===== config.mk =====
export PLATFORM = ihp-sg13g2
export DESIGN_NAME = count_bcd_display
export DESIGN_NICKNAME = d
export VERILOG_FILES = /design/src/rtl/count_bcd_display.sv
export SDC_FILE = /design/constraint.sdc
export NUM_CORES = 1
export LEC_CHECK = 0
export BUFFER_PORTS_ARGS = -buffer_cell sg13g2_buf_2
export CAP_MARGIN = 10
export CORE_AREA = 35 35 188 115
export CTS_CLUSTER_DIAMETER = 40
export DETAILED_ROUTE_END_ITERATION = 8
export DIE_AREA = 0 0 223 150
export GPL_ROUTABILITY_DRIVEN = 0
export GPL_TIMING_DRIVEN = 0
export HOLD_SLACK_MARGIN = 0.02
export PLACE_DENSITY_LB_ADDON = 0.2
export SLEW_MARGIN = 20
export SYNTH_ARGS = -nofsm -noshare
export SYNTH_HDL_FRONTEND = slang
export SYNTH_SLANG_ARGS = --single-unit
export TNS_END_PERCENT = 10

===== constraint.sdc =====
create_clock -name clk -period 1.5 [get_ports clk]
set_input_delay 0.15 -clock clk [delete_from_list [all_inputs] [get_ports clk]]
set_output_delay 0.15 -clock clk [all_outputs]
set_load 0.02 [all_outputs]

===== src/rtl/count_bcd_display.sv =====
// Counter display back-end: sequential double-dabble binary->BCD plus a 3-digit
// multiplexed 7-segment scanner. Define LEADING_ZERO_BLANK_EN to blank leading zeros.
module count_bcd_display #(
  parameter int unsigned SCAN_DIV = 4
) (
  input  logic        clk,
  input  logic        reset,
  input  logic [7:0]  count,
  output logic [11:0] bcd,
  output logic        busy,
  output logic [2:0]  an,
  output logic [6:0]  seg
);

  localparam int unsigned PW = (SCAN_DIV > 1) ? $clog2(SCAN_DIV) : 1;

  typedef enum logic [1:0] {
    S_IDLE,
    S_SHIFT,
    S_DONE
  } state_t;

  state_t      state_q, state_d;
  logic [7:0]  last_q, last_d;
  logic [19:0] sr_q, sr_d;
  logic [2:0]  bitcnt_q, bitcnt_d;
  logic [11:0] bcd_q, bcd_d;
  logic        busy_q, busy_d;
  logic [11:0] adj;

  logic [PW-1:0] prescale_q, prescale_d;
  logic [1:0]    idx_q, idx_d;

  always_comb begin
    // add-3 correction on every BCD nibble before the shift
    adj = sr_q[19:8];
    for (int unsigned i = 0; i < 3; i++) begin
      if (sr_q[8 + 4*i +: 4] >= 4'd5)
        adj[4*i +: 4] = sr_q[8 + 4*i +: 4] + 4'd3;
    end

    state_d  = state_q;
    last_d   = last_q;
    sr_d     = sr_q;
    bitcnt_d = bitcnt_q;
    bcd_d    = bcd_q;

    case (state_q)
      S_IDLE: begin
        if (count != last_q) begin
          sr_d     = {12'h000, count};
          last_d   = count;
          bitcnt_d = '0;
          state_d  = S_SHIFT;
        end
      end
      S_SHIFT: begin
        sr_d     = {adj, sr_q[7:0]} << 1;
        bitcnt_d = bitcnt_q + 3'd1;
        if (bitcnt_q == 3'd7)
          state_d = S_DONE;
      end
      S_DONE: begin
        bcd_d   = sr_q[19:8];
        state_d = S_IDLE;
      end
      default: state_d = S_IDLE;
    endcase

    busy_d = (state_d != S_IDLE);
  end

  always_ff @(posedge clk or posedge reset) begin
    if (reset) begin
      state_q  <= S_IDLE;
      last_q   <= '0;
      sr_q     <= '0;
      bitcnt_q <= '0;
      bcd_q    <= '0;
      busy_q   <= 1'b0;
    end else begin
      state_q  <= state_d;
      last_q   <= last_d;
      sr_q     <= sr_d;
      bitcnt_q <= bitcnt_d;
      bcd_q    <= bcd_d;
      busy_q   <= busy_d;
    end
  end

  always_comb begin
    prescale_d = prescale_q + PW'(1);
    idx_d      = idx_q;
    if (prescale_q == PW'(SCAN_DIV - 1)) begin
      prescale_d = '0;
      idx_d      = (idx_q == 2'd2) ? 2'd0 : idx_q + 2'd1;
    end
  end

  always_ff @(posedge clk or posedge reset) begin
    if (reset) begin
      prescale_q <= '0;
      idx_q      <= '0;
    end else begin
      prescale_q <= prescale_d;
      idx_q      <= idx_d;
    end
  end

  logic [3:0] digit;
  logic       blank;

  always_comb begin
    case (idx_q)
      2'd1:    an = 3'b010;
      2'd2:    an = 3'b100;
      default: an = 3'b001;
    endcase

    case (idx_q)
      2'd1:    digit = bcd_q[7:4];
      2'd2:    digit = bcd_q[11:8];
      default: digit = bcd_q[3:0];
    endcase

    blank = 1'b0;
`ifdef LEADING_ZERO_BLANK_EN
    if (idx_q == 2'd2 && bcd_q[11:8] == 4'd0)
      blank = 1'b1;
    if (idx_q == 2'd1 && bcd_q[11:4] == 8'd0)
      blank = 1'b1;
`endif

    case (digit)
      4'd0:    seg = 7'b1111110;
      4'd1:    seg = 7'b0110000;
      4'd2:    seg = 7'b1101101;
      4'd3:    seg = 7'b1111001;
      4'd4:    seg = 7'b0110011;
      4'd5:    seg = 7'b1011011;
      4'd6:    seg = 7'b1011111;
      4'd7:    seg = 7'b1110000;
      4'd8:    seg = 7'b1111111;
      4'd9:    seg = 7'b1111011;
      default: seg = 7'b0000000;
    endcase
    if (blank)
      seg = 7'b0000000;
  end

  assign bcd  = bcd_q;
  assign busy = busy_q;

endmodule


Word level (Yosys, flattened, before mapping)
Memories as Yosys holds them, arrays and structs flattened.
Index checks and enable logic that the tools add are counted.
- bits in registers: 50
- bits in read-only memories: 112
- output and inout bits: 23
- word-level logic and storage cells: 45
- memories kept: 1
- add/subtract/negate cells: 6
- magnitude comparators: 3
- equal/unequal tests: 8
- mux-type cells: 14
- reduce and logical (&&, ||, !) cells: 5
- memories (memory ; depth ; bits a word ; read ports ; clocked after Yosys merged registers in ; write ports ; RTL line ; RTL):
    (no name shown) ; 16 ; 7 ; 1 ; 0 ; 0 ; 134 ; case (digit)
- operators with widths (operator ; count):
    case mux 20 bit (2 select lines) ; 1
    2-to-1 mux 20 bit ; 1
    greater-or-equal comparator 4 x 3 -> 1 bit, second input constant ; 3
    case mux 3 bit (2 select lines) ; 2
    adder 4 x 2 -> 4 bit, second input constant ; 2
    2-to-1 mux 2 bit ; 4
    2-to-1 mux 4 bit ; 2
    != test 8 bit ; 1
    case mux 4 bit (2 select lines) ; 1
    equality test 2 bit, second input constant ; 3
    2-to-1 mux 3 bit ; 2
    adder 2 x 1 -> 2 bit, second input constant ; 2
    equality test 2 x 1 -> 1 bit, second input constant ; 2
    case mux 2 bit (2 select lines) ; 1
    AND reduction 2 bit ; 2
    nonzero test 2 bit ; 2
    adder 3 x 1 -> 3 bit, second input constant ; 1
    adder 3 x 2 -> 3 bit, second input constant ; 1
    equality test 3 bit, second input constant ; 1
    logical NOT 2 bit ; 1
    != test 2 bit, second input constant ; 1

Logic depth before layout (Yosys ltp)
Gate-level depths: netlist (run 1).
- depth after elaboration: 4
- gate-level depth with buffers: 7

Least setup slack after synthesis (run 1)
No wires, ideal clock.
- kind: flip-flop to output port
- start: register idx_q[1]
- end: output seg[3]
- data arrival time: 1.221 ns
- required time: 1.350 ns
- slack: 0.129 ns
- stages on the path, launching flop included: 7
- buffers on the path: 1
- cells stage by stage: dfrbpq_1 > buf_1 > mux2_1 > mux2_1 > nor2_1 > o21ai_1 > nor3_1
- longest elaborated chain between the ends: 3
- elaborated cells between the ends (all ways): 4
- classes of those cells: eq/ne (2); mux (1); memory (1)
- RTL lines (element ; RTL line ; RTL):
    start: declaration ; 32 ; logic [1:0] idx_q, idx_d;
    start signal: assignment ; 106 ; idx_q <= idx_d;
    equality test 2 bit or equality test 2 x 1 -> 1 bit (tied branches) ; 120 ; case (idx_q)
    case mux 4 bit (2 select lines) * ; 120 ;
    memory read (16 x 7 bit) * ; n/a ;
    end: declaration ; 12 ; output logic [6:0] seg
Every way passes the cells marked *; elsewhere a longest branch is shown, timed or not.

Worst setup path in the final report (run 1)
- start: register idx_q[1]
- end: output seg[0]
Same word-level chain as after synthesis.

==> results of run 1 <==
==> worst reg2reg max path: stages (launching register included) <==
cell	delay [ps]
dfrbpq_1	190
xnor2_1	90
nand4_1	170
buf_1	110
nor3_2	120
buf_8	120
or2_1	80
buf_8	90
buf_16	70
buf_8	80
mux2_1	160
==> power groups by stage <==
stage | Sequential (µW) | Combinational (µW) | Clock (µW)
2_1_floorplan | 2820 | 1100 | 0
3_3_place_gp | 2820 | 1560 | 0
3_5_place_dp | 2840 | 1630 | 0
4_1_cts | 2820 | 1680 | 804
5_1_grt | 2870 | 1880 | 846
6_report | 2820 | 1700 | 787
==> registers in the layout (all words and copies together) (netlist names) <==
register,count
last_q,8
busy,1
bitcnt_q,3
prescale_q,2
bcd,12
sr_q,20
idx_q,2
state_q,2
==> stage by stage <==
| stage | setup WS (ps) | total power (µW) | hold slack [ps] | utilization, % | std cells |
|---|---|---|---|---|---|
| 6_report | 70.7 | 5310 | 189 | 47.5 | 307 |
| 5_1_grt | -15.7 | 5600 | 175 | 47.5 | 307 |
| 4_1_cts | -12.0 | 5310 | 179 | 46.8 | 304 |
| 3_5_place_dp | -270 | 4470 | 262 | 43.5 | 280 |
| 3_3_place_gp | -128 | 4390 | 258 | 42.4 | 262 |
| 2_1_floorplan | 129 | 3920 | 248 | - | 230 |
==> logic make-up (layout without fill, tap and decap cells) <==
family,count (synthesis),after routing
AOI/OAI and AO/OA,45,45
and+or+nand+nor,60,60
xor gates and xnor gates,11,11
DFF,50,50
muxes,45,45
buffers and inverters,19,96
==> cell usage in the layout (no fill, tap or decap), drive strengths merged <==
master  netlist  layout
or2           4       4
a22oi         5       5
o21ai        25      25
nand4         2       2
a21o          8       8
nor3         10      10
and3          2       2
nand2b        9       9
mux2         45      45
nor2         11      11
buf          10      81
nor2b         4       4
inv           9      15
xnor2        10      10
a221oi        3       3
nand2        11      11
and2          2       2
nand3         5       5
xor2          1       1
a21oi         4       4
dfrbpq       50      50
==> metal layers <==
layer / global-route usage, % / vias up
Metal1: - / 1003
Metal4: 0 / 0
Metal2: 8.98 / 888
Metal5: 0 / -
Metal3: 5.52 / 23
==> worst paths after layout <==
path / from / end / slack (ps) / cells past startpoint
setup / recovery: idx_q[1] / seg[0] / 70 / 9
hold / removal: count[1] / last_q[1] / 190 / 2
setup reg to reg: last_q[5] / sr_q[1] / 100 / 10
hold reg to reg: prescale_q[0] / prescale_q[0] / 270 / 1
max in group asynchronous: reset / bcd[3] / 650 / 5
min in group asynchronous: reset / state_q[1] / 420 / 4
==> what timing repair did <==
item	in CTS	in global routing
endpoints found under the setup margin	15	24
hold endpoints to repair	0	0
hold buffers	0	0
resized for setup	16	14
setup buffers	9	5
pin swaps	2	6
==> area by class of cell <==
cell class,instances,area (µm²)
plain buffers,10,152
clock buffers,9,212
clock inverters,6,32.7
fillers,673,6060
inverters,9,49.0
multi-input cells,161,2000
flip-flops and latches,50,2450
repair buffers,62,579
==> flow_summary.ini, run 1 <==
[placement]
placed_area_mm2 = 0.00502
io_buffers = 32
dp_hpwl_um = 6570

[logic_synthesis]
synth_common_cells = dfrbpq_1 (50), mux2_1 (37), o21ai_1 (25)
synthSimpleGateAreaFrac_pct = 11.4
syn_avg_cell_area_um2 = 20.0
ys_top_cells_by_area = dfrbpq_1 (53%), mux2_1 (15%), o21ai_1 (4.9%)
ys_seq_area_share_pct = 53.2
synth_mux_area_share_pct = 18.1
yosys_warnings = 1
synth-compound-area-share_pct = 10.1
synth_top_area_cell = dfrbpq_1
synth_top_area_share_pct = 53.2
synthFlopType = dfrbpq_1
synth_comb_area_leader = multiplexers
synth_cells = 230
yosysUniqueCellTypes = 25
synthesis.nets = 240
synth-seq-cells = 50
synth_most_common_cell = dfrbpq_1
yosys.area_share.xor_xnor_pct = 3.47
syn_area_mm2 = 0.00460

[finish]
final_cell_area_mm2 = 0.00548
antenna_cells = 0
area_growth_pct = 19.2
layout.nets = 313
drive_above_1_share_pct = 23.5

[critical_path]
critPathArrivalTime_ps = 1280
crit_path_cell_trace = buf_8, buf_8, mux2_1, o21ai_1, buf_2, buf_8, o21ai_1, a21oi_1, buf_2
cp-start-kind = register
crit_fanout = 8
path_class = register to primary output
cpMostUsedCell = buf_8
worst-endpoint-required_ps = 1350
endpoint_kind = primary output
critPathSlowestCell = dfrbpq_2
cpPeakStageDelay_ps = 210
crit_family = buffers and inverters
crit_buf_inv = 5

[die]
pin_count = 33
start_util_pct = 39.9
tap_cells = 0
core_area_mm2 = 0.0115
dieArea_mm2 = 0.0335
fp.dieH_um = 150
die-width_um = 223
rows = 20

[routing]
drt_iter0_drc = 131
drt_wl_total_um = 8720
wl_per_cell_um = 28.4
metal2_length_um = 4770
dr_wl_metal4_um = 83
drt.antenna.violating_nets = 0
top_layer = Metal4
drc = 0
first_pass_iters = 5
vias_per_cell = 6.23
metal3_length_um = 3860
dr_total_vias = 1914

[global_route]
grt_pass1_wl_um = 13400
grt_max_degree = 9
grt_pass1_vias = 1988
grt_util_all_layers_pct = 3.53
overflow = 0
antenna_found_initial = 0

[timing]
rsz0062_at_grt = yes
setup_viol = 0
drv_fanout = 0
min_period_over_period_pct = 95.3
tightest_slew_ps = 256
tns_ps = 0
finalHoldViolCount = 0
clock.fmax_mhz = 700
report.final.slew_viol_count = 0
max-slew-margin-rel_pct = 89.8
fin_worst_skew_ps = 2.13
post-route-min-period_ps = 1430

[power]
clkPwrFrac_pct = 14.8
p_sw_uw = 1440
combPwrFrac_pct = 32.1
power.leakage_uw = 0.413
peakVddDrop_mv = 20.2
swShare_pct = 27.2
seqPwrFrac_pct = 53.1
p_int_uw = 3870
p_per_area_mw_per_mm2 = 969

[clocking]
cts_max_level = 3
root_buffer = buf_8
clockBufferDepth = 2
cts_tree = built
cts_made_buffers = 9
clkTransAtPathRegs_ps = 30
clock_latency_ps = 180
cts_sinks = 50

[min_path]
hold_class = input port to register

[flow_run]
maxCapViolations = 0

[outcome]
status = finished clean
(Power assumes the default switching activity.)
==> inputs of run 2 (changes only) <==
==> constraint.sdc (replaced) <==
create_clock -name clk -period 1.3 [get_ports clk]
set_input_delay 0.13 -clock clk [delete_from_list [all_inputs] [get_ports clk]]
set_output_delay 0.13 -clock clk [all_outputs]
set_load 0.02 [all_outputs]
==> run 2 against run 1 <==
The flow now finishes with violations (negative setup slack). Wire length is 3.1% higher. Highest routed layer unchanged. Die area stayed put. Sequential power is 16% higher. Largest power group unchanged. Via count is 2.2% higher. Cell count grew 2.6%. Sequential share of layout area down 1.4 points. Count of clock-buffer cells in the layout did not move. Combinational power rose by 27%. Critical path depth is the same.
==> flow_summary.ini, run 2 (synthesis results as in run 1) <==
[timing]
fin_worst_skew_ps = 2.86
drv_fanout = 0
clock.fmax_mhz = 707
max-slew-margin-rel_pct = 90.3
tightest_slew_ps = 242
finalWorstSetupSlack_ps = -114
tns_ps = -882
rsz0062_at_grt = yes
report.final.slew_viol_count = 0
min_period_over_period_pct = 109
finalHoldViolCount = 0
post-route-min-period_ps = 1410
setup_viol = 14

[power]
swShare_pct = 27.5
peakVddDrop_mv = 9.79
clkPwrFrac_pct = 14.6
p_per_area_mw_per_mm2 = 1120
combPwrFrac_pct = 34.0
p_int_uw = 4590
p_sw_uw = 1740
power.leakage_uw = 0.404
seqPwrFrac_pct = 51.4

[critical_path]
crit_buf_inv = 4
critPathArrivalTime_ps = 1280
worst-endpoint-required_ps = 1170
crit_family = buffers and inverters
r2r_start = last_q[6]
path_class = register to primary output
critPathSlowestCell = dfrbpq_2
cp-start-kind = register
endpoint_kind = primary output
cpPeakStageDelay_ps = 200
crit_path_start = idx_q[1]
crit_path_cell_trace = buf_8, buf_16, mux2_1, mux2_2, buf_1, nand2b_1, nand2_1, a22oi_1, buf_2
crit_fanout = 5

[global_route]
grt_util_all_layers_pct = 3.65
overflow = 0
grt_pass1_vias = 1997
grt_pass1_wl_um = 13700
antenna_found_initial = 0
grt_max_degree = 9

[min_path]
holdCritStartpoint = count[0]
hold_class = input port to register

[placement]
dp_hpwl_um = 6680
placed_area_mm2 = 0.00502
io_buffers = 32

[die]
die-width_um = 223
tap_cells = 0
core_area_mm2 = 0.0115
start_util_pct = 39.9
fp.dieH_um = 150
dieArea_mm2 = 0.0335
pin_count = 33
rows = 20

[outcome]
violations = negative setup slack
status = finished, violations left

[clocking]
clock_latency_ps = 180
cts_max_level = 3
clkTransAtPathRegs_ps = 30
clockBufferDepth = 2
cts_sinks = 50
root_buffer = buf_8
cts_tree = built
cts_made_buffers = 9

[finish]
drive_above_1_share_pct = 26.3
layout.nets = 321
nFillCells = 670
largest_register = sr_q
largest_reg_flops = 20
area_growth_pct = 23.0
final_cell_area_mm2 = 0.00566
final_cell_mix = dfrbpq_1 (47), buf_2 (38), mux2_1 (35)
mostFrequentLayoutCell = dfrbpq_1
antenna_cells = 0

[routing]
drt_wl_total_um = 8980
drt.antenna.violating_nets = 0
dr_wl_metal4_um = 118
top_layer = Metal4
metal2_length_um = 4810
vias_per_cell = 6.21
metal3_length_um = 4060
first_pass_iters = 4
drt_iter0_drc = 94
drc = 0
wl_per_cell_um = 28.5
dr_total_vias = 1956

[flow_run]
maxCapViolations = 0
-- run 2: cell count changes in the layout (fill, tap and decap cells not counted), moves of 2 or more --
cell and change:
nor2b_1 -2, nor2b_2 +2, buf_2 +2, buf_16 +2
buf_4 +3
-- run 2: what timing repair did --
action                                  CTS  global route
setup buffers                            24             6
pin swaps                                 9             8
resized for setup                        34            11
hold buffers                              0             0
endpoints found under the setup margin   30            34
-- run 2: power groups by stage --
stage | registers (µW) | logic [µW] | clock network, µW
after floorplan | 3250 | 1270 | 0
after global placement | 3260 | 1810 | 0
after detailed placement | 3270 | 1890 | 0
after CTS | 3260 | 2130 | 942
after global routing | 3320 | 2330 | 989
final | 3260 | 2160 | 924
-- run 2: worst paths after layout --
kind                       slack, ps  cells past startpoint       endpoint
max in group asynchronous        380                      5      last_q[5]
min in group asynchronous        340                      3        sr_q[8]
hold / removal                   170                      3        sr_q[0]
hold reg to reg                  270                      1  prescale_q[0]
setup reg to reg                 -70                     10        sr_q[1]
setup / recovery                -110                      9         seg[5]
-- run 2: worst reg2reg max path: stages, from the launching register on --
cell      delay (ps)
dfrbpq_2         190
xnor2_1           90
nand4_1          180
buf_1            110
nor3_2           110
buf_8            110
or2_1             80
buf_8             90
buf_16            70
buf_16            70
mux2_1           160
-- run 2: through the flow --
stage	setup WS (ps)	utilization, %	hold slack [ps]	total power [µW]	std cells
after floorplan	-21.1	-	248	4530	230
after global placement	-302	42.5	257	5060	262
after detailed placement	-432	43.5	264	5170	279
after CTS	-120	48.9	158	6330	318
after global routing	-181	49.0	155	6630	315
final	-114	49.0	167	6340	315
-- run 2: metal layers --
layer	vias up	track usage, %
Metal1	1016	-
Metal2	903	9.04
Metal3	37	5.88
Metal4	0	0
Metal5	-	0
-- run 2: layout make-up --
cell class	count	area (µm²)	share of cell area (%)
Buffer	10	152	2.69
Clock buffer	9	212	3.75
Clock inverter	6	32.7	0.577
Inverter	9	50.8	0.898
Multi-Input combinational cell	161	2020	35.7
Sequential cell	50	2450	43.4
Timing Repair Buffer	70	738	13.0
==> inputs of run 3 (changes only) <==
==> constraint.sdc (replaced) <==
create_clock -name clk -period 1.4 [get_ports clk]
set_input_delay 0.14 -clock clk [delete_from_list [all_inputs] [get_ports clk]]
set_output_delay 0.14 -clock clk [all_outputs]
set_load 0.02 [all_outputs]
==> run 3 against run 2 <==
The run still ends with negative setup slack unresolved. Wire length decreased by 1.9%. First-iteration DRC count increased by 40%. Combinational power decreased by 14%. Global-route usage decreased by 0.067 points. Clock power decreased by 9.0%.
==> flow_summary.ini, run 3 (synthesis results as in run 1) <==
[routing]
wl_per_cell_um = 28.4
dr_wl_metal4_um = 241
drt.antenna.violating_nets = 0
metal3_length_um = 3890
vias_per_cell = 6.29
dr_total_vias = 1949
first_pass_iters = 4
drc = 0
metal2_length_um = 4680
drt_iter0_drc = 132
drt_wl_total_um = 8810

[timing]
drv_fanout = 0
max-slew-margin-rel_pct = 90.4
setup_viol = 2
clock.fmax_mhz = 696
fin_worst_skew_ps = 2.07
rsz0062_at_grt = yes
finalWorstSetupSlack_ps = -37.1
min_period_over_period_pct = 103
finalHoldViolCount = 0
post-route-min-period_ps = 1440
tightest_slew_ps = 241
report.final.slew_viol_count = 0

[clocking]
clock_latency_ps = 170
cts_made_buffers = 9
clockBufferDepth = 2
cts_max_level = 3
root_buffer = buf_8
holdBufCountCts = 0
cts_sinks = 50
clkTransAtPathRegs_ps = 30
cts_tree = built

[power]
power.leakage_uw = 0.410
combPwrFrac_pct = 32.5
seqPwrFrac_pct = 52.8
finalPower_uw = 5720
p_int_uw = 4170
clkPwrFrac_pct = 14.7
p_per_area_mw_per_mm2 = 1040
swShare_pct = 27.2
peakVddDrop_mv = 20.5
p_sw_uw = 1560

[die]
die-width_um = 223
rows = 20
start_util_pct = 39.9
pin_count = 33
core_area_mm2 = 0.0115
fp.dieH_um = 150
dieArea_mm2 = 0.0335
tap_cells = 0

[critical_path]
path_class = register to primary output
critPathArrivalTime_ps = 1300
cpMostUsedCell = buf_2
critPathSlowestCell = dfrbpq_2
reg2regPathDepth = 10
r2r_slack_ps = 10
crit_family = multiplexers
crit_buf_inv = 2
worst-endpoint-required_ps = 1260
cpPeakStageDelay_ps = 190
crit_path_start = idx_q[1]
cp-start-kind = register
crit_fanout = 7
r2r_start = last_q[3]
rr_endpoint = sr_q[1]
crit_path_cell_trace = buf_2, mux2_1, mux2_2, nor2_2, o21ai_1, a21oi_1, buf_2
endpoint_kind = primary output

[global_route]
grt_pass1_vias = 2014
overflow = 0
antenna_found_initial = 0
grt_pass1_wl_um = 13600
grt_max_degree = 9
grt_util_all_layers_pct = 3.58

[finish]
antenna_cells = 0
layout.nets = 316
final_cell_mix = dfrbpq_1 (48), buf_2 (35), mux2_1 (34)
area_growth_pct = 20.0
drive_above_1_share_pct = 22.6
nFillCells = 675
fin_util_pct = 47.9
mostFrequentLayoutCell = dfrbpq_1
final_cells = 310
largest_register = sr_q
largest_reg_flops = 20

[outcome]
status = finished, violations left
violations = negative setup slack

[placement]
dp_hpwl_um = 6570
place_ws_ps = -360
dp.cells = 280
io_buffers = 32

[min_path]
hold_depth = 2
hold_class = input port to register
holdCritStartpoint = count[6]
min_to = last_q[6]

[flow_run]
maxCapViolations = 0
run 3: timing repair:
action,CTS,global route
gates resized for setup,26,3
pin swaps,8,5
setup endpoints to repair,29,27
setup buffers,15,4
run 3: how the worst max path moves through the flow:
stage / cells past startpoint / slack [ps] / to
finish: 7 / -40 / seg[0]
global route: 9 / -110 / seg[0]
CTS: 7 / -30 / seg[3]
detailed placement: 10 / -360 / sr_q[1]
global placement: 2 / -220 / bcd[4]
floorplan: 6 / 40 / seg[3]
run 3: metrics by stage:
step | TNS, ps | instance area (µm²) | hold WS [ps]
after detailed placement | -3750 | 5020 | 262
after floorplan | 0 | 4600 | 248
after CTS | -108 | 5500 | 169
after global placement | -11280 | 4890 | 258
after global routing | -753 | 5520 | 165
final | -58.6 | 5520 | 178
run 3: power by group through the flow:
stage | registers (µW) | clock network (µW) | logic, µW
finish | 3020 | 841 | 1860
global route | 3080 | 907 | 2040
CTS | 3020 | 862 | 1850
detailed placement | 3040 | 0 | 1750
global placement | 3020 | 0 | 1680
floorplan | 3020 | 0 | 1180
run 3: cell type report:
class                   instances  area [µm²]  area share [%]
clock inverters                 6        32.7           0.591
flip-flops and latches         50        2450            44.4
multi-input cells             161        2000            36.1
plain buffers                  10         152            2.76
clock buffers                   9         212            3.84
inverters                       9        49.0           0.887
repair buffers                 65         628            11.4
run 3: worst reg2reg max path: cells and delay by family (launching register included):
| kind | cells | stage delay, ps |
|---|---|---|
| multiplexers | 1 | 150 |
| AND/OR/NAND/NOR | 3 | 380 |
| buffers and inverters | 5 | 460 |
| flip-flops | 1 | 190 |
| XOR/XNOR | 1 | 90 |
run 3: per-layer routing:
layer / global-route usage (%) / part of all wire [%] / vias up
Metal2: 9.17 / 53 / 897
Metal1: - / - / 1008
Metal4: 0 / 2.7 / 0
Metal3: 5.53 / 44 / 44
Metal5: 0 / 0 / -
